`src/rtl/mw_pkg.sv`:
```
// Shared types and ARM32 field positions for the memory-wait pipeline stage.
package mw_pkg;

    typedef enum logic [1:0] {MW_EMPTY, MW_WAIT, MW_FULL} mw_state_t;

    localparam int         RT_LSB     = 12;
    localparam int         OPC_LSB    = 21;
    localparam int         OPC_W      = 7;
    localparam int         MEMCLS_LSB = 26;
    localparam logic [1:0] MEMCLS_VAL = 2'b01;

    // Takes the two class bits [27:26]; 2'b01 marks single data transfers (LDR/STR).
    function automatic logic is_mem_instr(input logic [1:0] cls);
        return cls == MEMCLS_VAL;
    endfunction

endpackage

```
`src/rtl/mw_wait_counter.sv`:
```
// Saturating wait counter; done flags the last permitted wait cycle of a memory op.
module mw_wait_counter #(
    parameter int WAIT_CYCLES = 2,
    parameter int CNT_W       = ($clog2(WAIT_CYCLES + 1) > 0) ? $clog2(WAIT_CYCLES + 1) : 1
) (
    input  logic clk,
    input  logic rst,
    input  logic clr_i,
    input  logic en_i,
    output logic done_o
);

    localparam int               MAX_INT = (WAIT_CYCLES > 0) ? WAIT_CYCLES - 1 : 0;
    localparam logic [CNT_W-1:0] MAX_CNT = CNT_W'(MAX_INT);

    logic [CNT_W-1:0] count_q, count_d;

    // Clear wins over enable; the count parks at MAX_CNT rather than wrapping.
    always_comb begin
        count_d = count_q;
        if (clr_i) begin
            count_d = '0;
        end else if (en_i && (count_q != MAX_CNT)) begin
            count_d = count_q + 1'b1;
        end
    end

    always_ff @(posedge clk or posedge rst) begin
        if (rst) begin
            count_q <= '0;
        end else begin
            count_q <= count_d;
        end
    end

    assign done_o = (count_q == MAX_CNT);

endmodule

```
`src/rtl/memory_wait_stage.sv`:
```
// Execute-to-writeback holding stage: registers one instruction and PC, and stalls
// LDR/STR until memory acknowledges or the bounded wait runs out.
module memory_wait_stage
    import mw_pkg::*;
#(
    parameter int INSTR_W     = 32,
    parameter int PC_W        = 7,
    parameter int WAIT_CYCLES = 2
) (
    input  logic               clk,
    input  logic               rst,
    input  logic               in_valid,
    output logic               in_ready,
    input  logic [INSTR_W-1:0] instr_in,
    input  logic [PC_W-1:0]    pc_in,
    input  logic               mem_ack,
    input  logic               flush,
    output logic               out_valid,
    input  logic               out_ready,
    output logic [INSTR_W-1:0] instr_output,
    output logic [PC_W-1:0]    pc_out,
    output logic [3:0]         rt,
    output logic [OPC_W-1:0]   opcode,
    output logic               is_mem,
    output logic               busy
);

    localparam int CNT_W = ($clog2(WAIT_CYCLES + 1) > 0) ? $clog2(WAIT_CYCLES + 1) : 1;

    mw_state_t          state_q, state_d;
    logic [INSTR_W-1:0] instr_q, instr_d;
    logic [PC_W-1:0]    pc_q, pc_d;
    logic               accept;
    logic               cnt_done;

    // Flush and reset both block intake so nothing slips in during those cycles.
    assign in_ready = !rst && !flush &&
                      ((state_q == MW_EMPTY) || ((state_q == MW_FULL) && out_ready));
    assign accept   = in_valid && in_ready;

    mw_wait_counter #(
        .WAIT_CYCLES(WAIT_CYCLES),
        .CNT_W      (CNT_W)
    ) u_wait_counter (
        .clk   (clk),
        .rst   (rst),
        .clr_i (accept || flush),
        .en_i  (state_q == MW_WAIT),
        .done_o(cnt_done)
    );

    // An accept overrides the drain-to-EMPTY of a FULL hand-off, giving back-to-back flow.
    always_comb begin
        state_d = state_q;
        instr_d = instr_q;
        pc_d    = pc_q;
        if (flush) begin
            state_d = MW_EMPTY;
        end else begin
            case (state_q)
                MW_EMPTY: state_d = MW_EMPTY;
                MW_WAIT:  if (mem_ack || cnt_done) state_d = MW_FULL;
                MW_FULL:  if (out_ready) state_d = MW_EMPTY;
                default:  state_d = MW_EMPTY;
            endcase
            if (accept) begin
                instr_d = instr_in;
                pc_d    = pc_in;
                state_d = (is_mem_instr(instr_in[MEMCLS_LSB +: 2]) && (WAIT_CYCLES > 0))
                          ? MW_WAIT : MW_FULL;
            end
        end
    end

    always_ff @(posedge clk or posedge rst) begin
        if (rst) begin
            state_q <= MW_EMPTY;
            instr_q <= '0;
            pc_q    <= '0;
        end else begin
            state_q <= state_d;
            instr_q <= instr_d;
            pc_q    <= pc_d;
        end
    end

    assign out_valid    = (state_q == MW_FULL);
    assign busy         = (state_q == MW_WAIT);
    assign instr_output = instr_q;
    assign pc_out       = pc_q;
    assign rt           = instr_q[RT_LSB +: 4];
    assign opcode       = instr_q[OPC_LSB +: OPC_W];
    assign is_mem       = is_mem_instr(instr_q[MEMCLS_LSB +: 2]);

endmodule

```
`config.mk`:
```
export PLATFORM = ihp-sg13g2
export DESIGN_NAME = memory_wait_stage
export DESIGN_NICKNAME = d
export VERILOG_FILES = /design/src/rtl/mw_pkg.sv /design/src/rtl/mw_wait_counter.sv /design/src/rtl/memory_wait_stage.sv
export SDC_FILE = /design/constraint.sdc
export NUM_CORES = 1
export LEC_CHECK = 0
export BUFFER_PORTS_ARGS = -buffer_cell sg13g2_buf_2
export CAP_MARGIN = 20
export CORE_AREA = 20 20 113 116
export CTS_CLUSTER_DIAMETER = 150
export CTS_CLUSTER_SIZE = 6
export DETAILED_ROUTE_END_ITERATION = 10
export DIE_AREA = 0 0 133 136
export GPL_ROUTABILITY_DRIVEN = 0
export HOLD_SLACK_MARGIN = 0.12
export PLACE_DENSITY = 0.73
export SKIP_CTS_REPAIR_TIMING = 1
export SLEW_MARGIN = 20
export SYNTH_ARGS = -nofsm -noshare
export SYNTH_HDL_FRONTEND = slang
export SYNTH_SLANG_ARGS = --single-unit
```
`constraint.sdc`:
```
create_clock -name clk -period 2.2 [get_ports clk]
set_input_delay 0.44 -clock clk [delete_from_list [all_inputs] [get_ports clk]]
set_output_delay 0.44 -clock clk [all_outputs]
set_load 0.01 [all_outputs]
```
* Word level (Yosys, flattened, before mapping)
Cells that the tools add are included.
Widths: inputs -> output; s select.
** Storage, ports and cells
- Bits in registers :: 43
- Output and inout port bits :: 54
- Logic and storage cells :: 36
** Operators by class
- Add/sub/neg operators :: 1
- Equal/unequal tests :: 8
- Multiplexer cells :: 8
- Bitwise gates (word level) :: 1
- Reduce and logical (&&, ||, !) cells :: 14
** Operator list (count)
- $mux 2 :: 7
- $eq 2x1->1 const B :: 4
- $logic_and 1x1->1 :: 5
- $ne 4x2->1 const B :: 1
- $ne 4x4->1 const B :: 1
- $pmux 2 s2 :: 1
- $reduce_and 2->1 :: 2
- $logic_or 1x1->1 :: 3
- $add 2x1->2 const B :: 1
- $eq 2x2->1 const B :: 1
- $logic_not 1->1 :: 2
- $logic_not 2->1 :: 1
- $ne 2x1->1 const B :: 1
- $reduce_bool 2->1 :: 1
- $not 1->1 :: 1

* Depth between registers and ports, before layout
Gate-level depths: netlist of run 1.
- Depth after elaboration :: 7
- Gate-level depth with buffers :: 5
- Mapped depth without buffers :: 4

* Hierarchy
Synthesis of run 1 repeated with hierarchy kept, for this count alone.
** Second synthesis, totals
- Cells, all modules :: 126
- Area, all modules :: 3360.3 um2
** Modules (own cells, without submodules)
- memory_wait_stage :: times used 1, cells an instance 117, area each 3193.3 um2, seq. area each 2008.5 um2
- mw_wait_counter :: times used 1, cells an instance 9, area each 166.9 um2, seq. area each 98.0 um2

* Least setup slack after synthesis of run 1
OpenSTA, ideal clock, no wires.
- Path type :: input to register
- Start :: in flush
- End :: reg instr_q[27], in the netlist instr_output[27]
- Setup time :: 122 ps
- Arrival time :: 1056 ps
- Path slack :: 1022 ps
- Stages :: 5
- Buffers on the path :: 2
- Path through :: or3_1 nor3_2 buf_8 buf_16 mux2_1
** Between the ends
- Word-level cells in the longest chain between the ends :: 5
- Elaborated cells between the ends (all ways) :: 6
- Those cells by class :: bitwise: 1; reduce/logical: 5
** Ends and longest elaborated chain
- from (decl) :: RTL line memory_wait_stage.sv:17 : input logic flush,
- $logic_not 1->1 :: RTL line memory_wait_stage.sv:37 : assign in_ready = !rst && !flush &&
- $logic_and 1x1->1 (2 in a row) :: RTL line memory_wait_stage.sv:37
- $logic_and 1x1->1 :: RTL line memory_wait_stage.sv:39 : assign accept = in_valid && in_ready;
- $reduce_and 2->1 (no line) (*)
- to (signal assigned) :: RTL line memory_wait_stage.sv:82 : instr_q <= instr_d;
- to (decl) :: RTL line memory_wait_stage.sv:31 : logic [INSTR_W-1:0] instr_q, instr_d;
Mark *: on every way between the ends. The rest lies on a longest branch, timed or not.
A chain may end at the register's enable or synchronous reset.

* Final worst setup path of run 1
- Start :: in flush
- End :: reg pc_q[3], in the netlist pc_out[3]
** Between the ends
- Word-level cells in the longest chain between the ends :: 5
- Elaborated cells between the ends (all ways) :: 6
- Those cells by class :: bitwise: 1; reduce/logical: 5
** Ends and longest elaborated chain
- $logic_not 1->1 :: RTL line memory_wait_stage.sv:37
- $logic_and 1x1->1 (2 in a row) :: RTL line memory_wait_stage.sv:37
- $logic_and 1x1->1 :: RTL line memory_wait_stage.sv:39
- $reduce_and 2->1 (no line) (*)
- to (signal assigned) :: RTL line memory_wait_stage.sv:83 : pc_q <= pc_d;
- to (decl) :: RTL line memory_wait_stage.sv:32 : logic [PC_W-1:0] pc_q, pc_d;
Marked as above.

==> flow_summary_export.csv, run 1 <==
group,metric,value,unit
yosys,syn_inst,123,
placement,place_hpwl,5720,µm
critical_path,kind_of_start_point_of_the_critical_path,"input port",
detailed_routing,routed_wire_length_per_instance,29.4,µm
timing,number_of_max_fanout_violations_in_the_final_report,0,
flow_run,drv.max_cap_violation_count,0,
global_route,grt-ovfl-total,0,
detailed_routing,drt_pre_antenna_iters,4,
power,overall_power_of_the_completed_layout,1.97,mW
detailed_routing,drt-vias-per-instance,5.36,
critical_path,rr_endpoint,"pc_out[3]",
critical_path,critical_path.cell_chain,"buf_2, or3_1, nor3_2, buf_1, buf_1, mux2_1",
power,clock_power_share,16.7,%
global_route,grt_usage,5.25,%
layout,layout.nets,274,
timing,fin_setup_tns,0,ps
die,horizontal_die_dimension,133,µm
run_status,status,"finished clean",
placement,dp_cells,218,
global_route,wire_length_of_the_first_global_routing_pass,9920,µm
critical_path,worst-r2r-cell-count,5,
power,sw_power,373,µW
yosys,post_synth_instance_area,3340,µm²
die,core-area,8400,µm²
clock_tree,numClockSinks,43,
timing,timing.clock.skew,7.15,ps
timing,layout_min_cycle_time,1410,ps
critical_path,cp_max_fo,7,
critical_path,critical-path-slowest-cell,"sg13g2_buf_1",
timing,clock.fmax,0.709,GHz
die,die_area,18100,µm²
clock_tree,cts_made_buffers,9,
yosys,synth.ff_latch_count,43,
timing,setup_viol,0,
global_route,number_of_global_route_vias_before_repair,1376,
die,rows,24,
yosys,ys.warnings.count,1,
detailed_routing,finalWirelength,6820,µm
clock_tree,clk_pin_slew,40,ps
power,worst_ir_drop_vdd,2.72,mV
power,pwr-share-seq,65.6,%
timing,max_slew.worst_pin.slew,227,ps
critical_path,crit_type,"input port to flop",
timing,slew_violations,0,
hold_path,worst_hold_path.num_cells,2,
hold_path,worstHoldPathType,"flop to flop",
die,effective_utilization_at_floorplan,39.7,%
layout,antennaDiodeCount,0,
clock_tree,htree_num_levels,3,
yosys,yosys_cell_types,20,
timing,finalHoldViolations,0,
critical_path,r2r_slack,890,ps
power,swShare,18.9,%
die,boundaryPins,99,
hold_path,worst_hold_start,"u_wait_counter.count_q[1]",
global_route,grt_antenna_before_repair,0,
detailed_routing,drt_iter0_markers,28,
critical_path,worst_r2r_startpoint,"state_q[0]",
critical_path,critical_path.top_delay_family,"buffers and inverters",
layout,layout.cells.most_common,"sg13g2_buf_2",
timing,max_slew_margin,91.0,%
clock_tree,clk_latency,220,ps
critical_path,delay_of_the_slowest_cell_on_the_worst_path,210,ps
timing,grt_setup_unrepaired,"false",
die,chipHeight,136,µm
critical_path,worstPathRequired,2300,ps
yosys,synth_nets,168,
timing,min_period_over_period,64.1,%
placement,placement.io_buffers,98,
critical_path,timing.critical_path.buf_inv,3,
yosys,ys_seq_area_share,63.1,%
die,inserted_tap_cell_count,0,
global_route,grt_max_degree,9,
clock_tree,clock_tree.buffer_depth,2,
power,internal-power,1.60,mW
hold_path,worst_hold_path.endpoint,"u_wait_counter.count_q[1]",
clock_tree,root_buffer,"sg13g2_buf_4",
layout,areaGrowthSynthToFinish,25.7,%
power,combPwrFrac,17.7,%
yosys,syn_avg_cell_area,27.2,µm²
layout,layout_common_cells,"sg13g2_buf_2 (99), sg13g2_dfrbpq_1 (43), sg13g2_mux2_1 (36), sg13g2_buf_1 (12), sg13g2_inv_1 (10)",
power,leakage,289,nW
critical_path,critical_path_arrival,1510,ps
layout,drive_gt1_share,48.3,%
clock_tree,cts_tree,"done",
detailed_routing,drt.antenna.violating_nets,0,
power,power_per_cell_area,470,nW/µm²
detailed_routing,residual_drc_count,0,
detailed_routing,route.vias.total,1243,
critical_path,setup.worst_path.end_class,"flop",
critical_path,critical_path.most_common_cell,"sg13g2_buf_1",
layout,finalNonFillerCells,232,
[per-layer routing]
| layer | part of all wire, % | global-route usage [%] | wire length, µm | vias to the layer above |
|---|---|---|---|---|
| Metal1 | - | - | - | 666 |
| Metal2 | 48 | 11.6 | 3260 | 575 |
| Metal3 | 52 | 9.62 | 3550 | 2 |
| Metal4 | 0.073 | 0 | 5 | 0 |
| Metal5 | 0 | 0 | 0 | - |
[state kept, by name, indices dropped and copies added, names as in the netlist]
register,count
instr_output,32
pc_out,7
state_q,2
u_wait_counter.count_q,2
[cells by family after synthesis]
kind of cell    share of synthesized area, %
compound gates                          1.41
buf+inv                                 9.34
flops                                   63.1
mux                                     21.3
simple gates                            4.83
[worst max path at each step]
stage | from | endpoint | slack (ps) | depth (start not counted)
floorplan | rst | instr_output[0] | 800 | 1
global placement | flush | instr_output[14] | 600 | 6
detailed placement | flush | pc_out[3] | 550 | 6
CTS | flush | pc_out[3] | 780 | 6
global route | flush | pc_out[3] | 730 | 6
finish | flush | pc_out[3] | 790 | 6
[worst register-to-register path, stage delays in order (launching register included)]
cell             delay, ps
sg13g2_dfrbpq_1        200
sg13g2_or3_1           180
sg13g2_nor3_2          200
sg13g2_buf_1           190
sg13g2_buf_1           210
sg13g2_mux2_1          210
[stage by stage]
| stage | worst slack (ps) | instance area, µm² | hold slack, ps | util [%] |
|---|---|---|---|---|
| after global placement | 598 | 4040 | 279 | 48.1 |
| after detailed placement | 546 | 4040 | 284 | 48.1 |
| after CTS | 780 | 4200 | 297 | 50.0 |
| after floorplan | 802 | 3340 | 264 | - |
| final | 789 | 4200 | 296 | 50.0 |
| after global routing | 730 | 4200 | 312 | 50.0 |
[synthesized netlist by cell type]
cell type	n	area, µm²
sg13g2_a21o_1	1	12.7
sg13g2_a221oi_1	1	14.5
sg13g2_a22oi_1	1	10.8
sg13g2_and2_1	1	9.07
sg13g2_and3_1	1	12.7
sg13g2_buf_1	11	79.8
sg13g2_buf_16	4	181
sg13g2_buf_8	1	23.6
sg13g2_dfrbpq_1	43	2110
sg13g2_inv_1	5	27.2
sg13g2_mux2_1	36	653
sg13g2_mux2_2	3	59.9
sg13g2_nand2b_1	1	9.07
sg13g2_nor2_1	2	14.5
sg13g2_nor2b_1	5	45.4
sg13g2_nor3_1	1	9.07
sg13g2_nor3_2	1	16.3
sg13g2_nor4_1	3	32.7
sg13g2_o21ai_1	1	9.07
sg13g2_or3_1	1	12.7
[layout make-up]
type                    count  area (µm²)
clock buffers               9         131
clock inverters             5        27.2
fillers                   483        4210
inverters                   5        27.2
multi-input cells          59         922
flip-flops and latches     43        2110
repair buffers            111         985
[power groups by stage]
stage / clock [mW] / sequential, mW / combinational, mW
CTS: 0.341 / 1.29 / 0.356
global route: 0.372 / 1.31 / 0.375
global placement: 0 / 1.31 / 0.349
floorplan: 0 / 1.33 / 0.149
finish: 0.329 / 1.29 / 0.349
detailed placement: 0 / 1.31 / 0.355
No activity file was read; power rests on OpenSTA's default activity.
==> run 2, diff against run 1 <==
Settings changed: ABC_AREA set to 1, CORE_AREA 20 20 113 116 to 20 20 114 117, DIE_AREA 0 0 133 136 to 0 0 134 137.
Clock period 2.2 ns to 1.4 ns, I/O delays scaled along.
==> run 2 against run 1 <==
- die area up 1.5%
- clock skew fell by 3.9 ps
- final cell count up 8.2%
- wire length is 0.70% higher
- via count increased by 2.2%
- largest power group unchanged
==> flow_summary_export.csv, run 2 <==
group,metric,value,unit
layout,layout.nets,293,
power,swShare,18.5,%
critical_path,cp_max_fo,8,
power,combPwrFrac,17.2,%
power,leakage,286,nW
timing,slew_violations,0,
detailed_routing,metal3_routed_wl,3360,µm
critical_path,r2r_slack,310,ps
layout,antennaDiodeCount,0,
die,core-area,8490,µm²
global_route,wire_length_of_the_first_global_routing_pass,10100,µm
timing,min_period_over_period,77.8,%
layout,drive_gt1_share,45.8,%
timing,layout_min_cycle_time,1090,ps
yosys,synth_nets,182,
placement,place_hpwl,5810,µm
flow_run,drv.max_cap_violation_count,0,
detailed_routing,metal4WireLength,10,µm
timing,max_slew_margin,91.9,%
die,inserted_tap_cell_count,0,
timing,finalHoldViolations,0,
clock_tree,htree_num_levels,3,
yosys,syn_inst,137,
global_route,grt_max_degree,9,
detailed_routing,drt.antenna.violating_nets,0,
clock_tree,cts_made_buffers,9,
critical_path,worstPathRequired,1510,ps
critical_path,kind_of_start_point_of_the_critical_path,"flop",
power,worst_ir_drop_vdd,3.02,mV
clock_tree,cts_tree,"done",
critical_path,crit_type,"flop to flop",
critical_path,critical_path.cell_chain,"nand2_1, nand3_1, buf_4, buf_1, mux2_2",
detailed_routing,drt_pre_antenna_iters,4,
die,die_area,18400,µm²
yosys,ys_dominant_reg_cell,"sg13g2_dfrbpq_1",
yosys,yosys_cell_types,18,
yosys,ys.warnings.count,1,
timing,timing.clock.skew,3.25,ps
detailed_routing,route.vias.total,1270,
clock_tree,clk_latency,220,ps
clock_tree,clock_tree.buffer_depth,2,
detailed_routing,drt_iter0_markers,41,
timing,max_slew.worst_pin.slew,202,ps
power,sw_power,563,µW
power,power_per_cell_area,708,nW/µm²
die,boundaryPins,99,
layout,largest_reg_flops,32,
yosys,syn_avg_cell_area,24.7,µm²
yosys,synth.ff_latch_count,43,
die,chipHeight,137,µm
layout,final_core_util,50.7,%
detailed_routing,drt-vias-per-instance,5.06,
timing,setup_viol,0,
die,horizontal_die_dimension,134,µm
critical_path,critical_path_arrival,1200,ps
clock_tree,numClockSinks,43,
critical_path,critical-path-slowest-cell,"sg13g2_dfrbpq_1",
detailed_routing,drt-metal2-wl,3500,µm
yosys,synth.largest_area_cell,"sg13g2_dfrbpq_1",
global_route,number_of_global_route_vias_before_repair,1453,
layout,layout_common_cells,"sg13g2_buf_2 (100), sg13g2_dfrbpq_1 (43), sg13g2_mux2_1 (35), sg13g2_inv_1 (13), sg13g2_buf_1 (13)",
yosys,ys_seq_area_share,62.2,%
global_route,grt-ovfl-total,0,
yosys,synth_top_area_share,62.2,%
hold_path,worstHoldPathType,"input port to flop",
layout,areaGrowthSynthToFinish,27.1,%
timing,number_of_max_fanout_violations_in_the_final_report,0,
detailed_routing,finalWirelength,6870,µm
critical_path,delay_of_the_slowest_cell_on_the_worst_path,220,ps
global_route,grt_antenna_before_repair,0,
layout,layout.cells.most_common,"sg13g2_buf_2",
clock_tree,root_buffer,"sg13g2_buf_4",
power,clock_power_share,16.6,%
placement,placement.io_buffers,98,
clock_tree,clk_pin_slew,40,ps
run_status,status,"finished clean",
die,rows,24,
yosys,synth.cells.most_frequent,"sg13g2_dfrbpq_1 (43), sg13g2_mux2_1 (35), sg13g2_nand2_1 (12)",
power,pwr-share-seq,66.1,%
critical_path,timing.critical_path.buf_inv,2,
critical_path,critical_path.top_delay_family,"buffers and inverters",
timing,grt_setup_unrepaired,"false",
yosys,post_synth_instance_area,3390,µm²
detailed_routing,residual_drc_count,0,
timing,clock.fmax,0.918,GHz
die,effective_utilization_at_floorplan,39.9,%
detailed_routing,routed_wire_length_per_instance,27.4,µm
yosys,synth.top_cells.by_area,"sg13g2_dfrbpq_1 (62%), sg13g2_mux2_1 (19%), sg13g2_buf_16 (5.4%), sg13g2_nand2_1 (2.6%), sg13g2_buf_1 (2.4%)",
timing,fin_setup_tns,0,ps
yosys,post-synth-top-count-cell,"sg13g2_dfrbpq_1",
power,internal-power,2.48,mW
global_route,grt_usage,5.29,%
critical_path,setup.worst_path.end_class,"flop",
## run 2: cell types whose count changed after synthesis, moves of 2 or more
cell,change
sg13g2_a21oi_1,+2
sg13g2_nor4_1,-3
sg13g2_nor2b_1,-3
sg13g2_inv_1,+3
sg13g2_nand2_1,+12
sg13g2_nor2_1,+4
sg13g2_nor3_1,+2
## run 2: power groups by stage
stage	Combinational (mW)	Clock, mW	Sequential, mW
3_3_place_gp	0.532	0	2.04
3_5_place_dp	0.540	0	2.03
5_1_grt	0.567	0.569	2.04
6_report	0.525	0.506	2.02
4_1_cts	0.538	0.525	2.02
2_1_floorplan	0.221	0	2.07
## run 2: stage by stage
stage / cells / area, µm² / power (mW) / hold WS, ps / worst slack [ps]
finish: 251 / 4300 / 3.05 / 246 / 311
global route: 251 / 4300 / 3.17 / 221 / 213
CTS: 251 / 4300 / 3.08 / 233 / 283
detailed placement: 237 / 4150 / 2.57 / 278 / 147
global placement: 237 / 4150 / 2.57 / 273 / 169
floorplan: 137 / 3390 / 2.29 / 261 / 162
## run 2: layer usage
metal	vias up	global-route usage, %	share of wire [%]
Metal1	711	-	-
Metal2	557	12.6	51
Metal3	2	8.92	49
Metal4	0	0	0.15
Metal5	-	0	0
## run 2: worst min-delay path, stage by stage
cell and delay [ps]:
sg13g2_buf_2 60, sg13g2_nor2_1 60, sg13g2_a21oi_1 40
## run 2: logic make-up (layout without fill, tap and decap cells)
| logic type | after synthesis | after routing | synth area share, % |
|---|---|---|---|
| AO/OA/AOI/OAI | 4 | 4 | 1.07 |
| flip-flops | 43 | 43 | 62.2 |
| AND/OR/NAND/NOR | 29 | 29 | 7.07 |
| buffers and inverters | 24 | 138 | 9.70 |
| multiplexers | 37 | 37 | 19.9 |
## run 2: path summary, 6_finish.rpt
path / from / end / depth (start not counted)
setup / recovery: state_q[1] / instr_output[31] / 5
hold / removal: instr_in[26] / instr_output[26] / 3
setup reg to reg: state_q[1] / instr_output[31] / 5
hold reg to reg: u_wait_counter.count_q[1] / u_wait_counter.count_q[1] / 2
max in group asynchronous: rst / instr_output[30] / 4
min in group asynchronous: rst / pc_out[3] / 2
## run 2: area by class of cell
cell class | instances | area (µm²)
Clock inverter | 5 | 27.2
Fill cell | 498 | 4190
Inverter | 8 | 43.5
Clock buffer | 9 | 131
Multi-Input combinational cell | 70 | 951
Sequential cell | 43 | 2110
Timing Repair Buffer | 116 | 1050
==> run 3, diff against run 2 <==
Clock period 1.4 ns to 1.09 ns, I/O delays scaled along.
==> run 3 against run 2 <==
- setup slack got worse by 210 ps
- utilization rose by 0.32 points
- clock-buffer cell count is the same
- sequential power is 28% higher
- sequential cell count unchanged
- final area is 0.63% higher
- critical path type unchanged
- largest power group unchanged
==> flow_summary_export.csv, run 3 (synthesis gave the netlist of run 2 again) <==
group,metric,value,unit
detailed_routing,drt.antenna.violating_nets,0,
die,effective_utilization_at_floorplan,39.9,%
die,chipHeight,137,µm
layout,largest_reg_flops,32,
layout,layout_common_cells,"sg13g2_buf_2 (104), sg13g2_dfrbpq_1 (43), sg13g2_mux2_1 (35), sg13g2_inv_1 (12), sg13g2_nand2_1 (12)",
clock_tree,cts_made_buffers,9,
layout,drive_gt1_share,48.4,%
timing,grt_setup_unrepaired,"false",
die,horizontal_die_dimension,134,µm
layout,final.fill_count,480,
layout,layout.nets,292,
global_route,wire_length_of_the_first_global_routing_pass,10100,µm
hold_path,worst_hold_path.num_cells,3,
critical_path,setup.worst_path.end_class,"flop",
clock_tree,clk_pin_slew,40,ps
critical_path,critical-path-slowest-cell,"sg13g2_dfrbpq_1",
detailed_routing,routed_wire_length_per_instance,26.8,µm
critical_path,worst_r2r_startpoint,"state_q[1]",
clock_tree,cts_tree,"done",
critical_path,critical_path.cell_chain,"nand2_1, nand3_1, buf_4, buf_2, mux2_1",
global_route,number_of_global_route_vias_before_repair,1488,
power,overall_power_of_the_completed_layout,3.92,mW
clock_tree,root_buffer,"sg13g2_buf_4",
power,leakage,290,nW
detailed_routing,finalWirelength,6710,µm
critical_path,crit_type,"flop to flop",
timing,clock.fmax,1.01,GHz
clock_tree,htree_num_levels,3,
hold_path,worst_hold_start,"instr_in[26]",
critical_path,kind_of_start_point_of_the_critical_path,"flop",
timing,min_period_over_period,90.5,%
global_route,grt_antenna_before_repair,0,
clock_tree,numClockSinks,43,
layout,antennaDiodeCount,0,
die,core-area,8490,µm²
layout,layout.cells.most_common,"sg13g2_buf_2",
critical_path,r2r_slack,100,ps
power,power_per_cell_area,906,nW/µm²
global_route,grt_max_degree,9,
hold_path,worstHoldPathType,"input port to flop",
die,die_area,18400,µm²
timing,setup_viol,0,
placement,place_hpwl,5690,µm
clock_tree,clock_tree.buffer_depth,2,
critical_path,critical_path_arrival,1090,ps
timing,max_slew.worst_pin.slew,236,ps
critical_path,worstPathRequired,1200,ps
timing,timing.clock.skew,4.67,ps
run_status,status,"finished clean",
placement,placement.io_buffers,98,
timing,slew_violations,0,
critical_path,delay_of_the_slowest_cell_on_the_worst_path,230,ps
layout,multi_input_area,951,µm²
hold_path,worst_hold_path.endpoint,"instr_output[26]",
detailed_routing,drt_pre_antenna_iters,4,
timing,max_slew_margin,90.6,%
global_route,grt_usage,5.23,%
timing,finalHoldViolations,0,
critical_path,cp_max_fo,8,
global_route,grt-ovfl-total,0,
die,inserted_tap_cell_count,0,
die,boundaryPins,99,
detailed_routing,residual_drc_count,0,
layout,areaGrowthSynthToFinish,27.9,%
detailed_routing,drt-vias-per-instance,5.04,
clock_tree,clk_latency,220,ps
timing,layout_min_cycle_time,987,ps
critical_path,worst-r2r-cell-count,5,
die,rows,24,
detailed_routing,drt_iter0_markers,51,
power,worst_ir_drop_vdd,4.68,mV
flow_run,drv.max_cap_violation_count,0,
detailed_routing,route.vias.total,1260,
timing,number_of_max_fanout_violations_in_the_final_report,0,
layout,regArea,2110,µm²
timing,fin_setup_tns,0,ps
critical_path,rr_endpoint,"instr_output[13]",
[run 3: changes by cell type in the layout (fill, tap and decap cells not counted)]
cell,before,now
sg13g2_inv_2,0,1
sg13g2_buf_1,13,7
sg13g2_buf_8,0,2
sg13g2_inv_1,13,12
sg13g2_buf_2,100,104
sg13g2_buf_4,12,11
[run 3: power breakdown]
group	internal, mW	switching, mW	total (mW)
registers	2.48	0.107	2.59
logic	0.396	0.282	0.678
clock network	0.317	0.340	0.657
total	3.20	0.729	3.92
[run 3: cell type report]
class | instances | share of cell area, %
sequential | 43 | 48.6
multi-input combinational | 70 | 22.0
timing repair buffer | 115 | 24.7
clock buffer | 9 | 3.02
inverter | 8 | 1.05
clock inverter | 5 | 0.628
[run 3: routing by layer]
metal   GRT usage (%)  wire, µm
Metal5              0         0
Metal2           11.3      3240
Metal3           9.73      3460
Metal4              0         5
[run 3: worst max path at each step]
stage                     from          endpoint  slack, ps  cells past startpoint
detailed placement   out_ready   instr_output[6]         10                      7
floorplan                flush  instr_output[12]        200                      5
global route        state_q[0]         pc_out[6]          6                      5
global placement         flush         pc_out[6]         30                      6
CTS                 state_q[1]  instr_output[13]         80                      5
finish              state_q[1]  instr_output[13]        100                      5
[run 3: worst max-delay path, delay by kind of cell (launching register included)]
| family | cells | cell delay [ps] |
|---|---|---|
| buffers and inverters | 2 | 280 |
| flip-flops | 1 | 230 |
| AND/OR/NAND/NOR | 2 | 180 |
| multiplexers | 1 | 180 |
[run 3: metrics by stage]
stage                     hold slack, ps  cells  utilization [%]  cell area [µm²]  worst slack [ps]
after detailed placement             278    236             49.1             4170              10.7
after global placement               275    236             49.1             4170              25.7
after CTS                            171    250             51.0             4330              84.1
after floorplan                      261    137                -             3390               203
final                                179    250             51.0             4330               103
after global routing                 154    250             51.0             4330              5.81
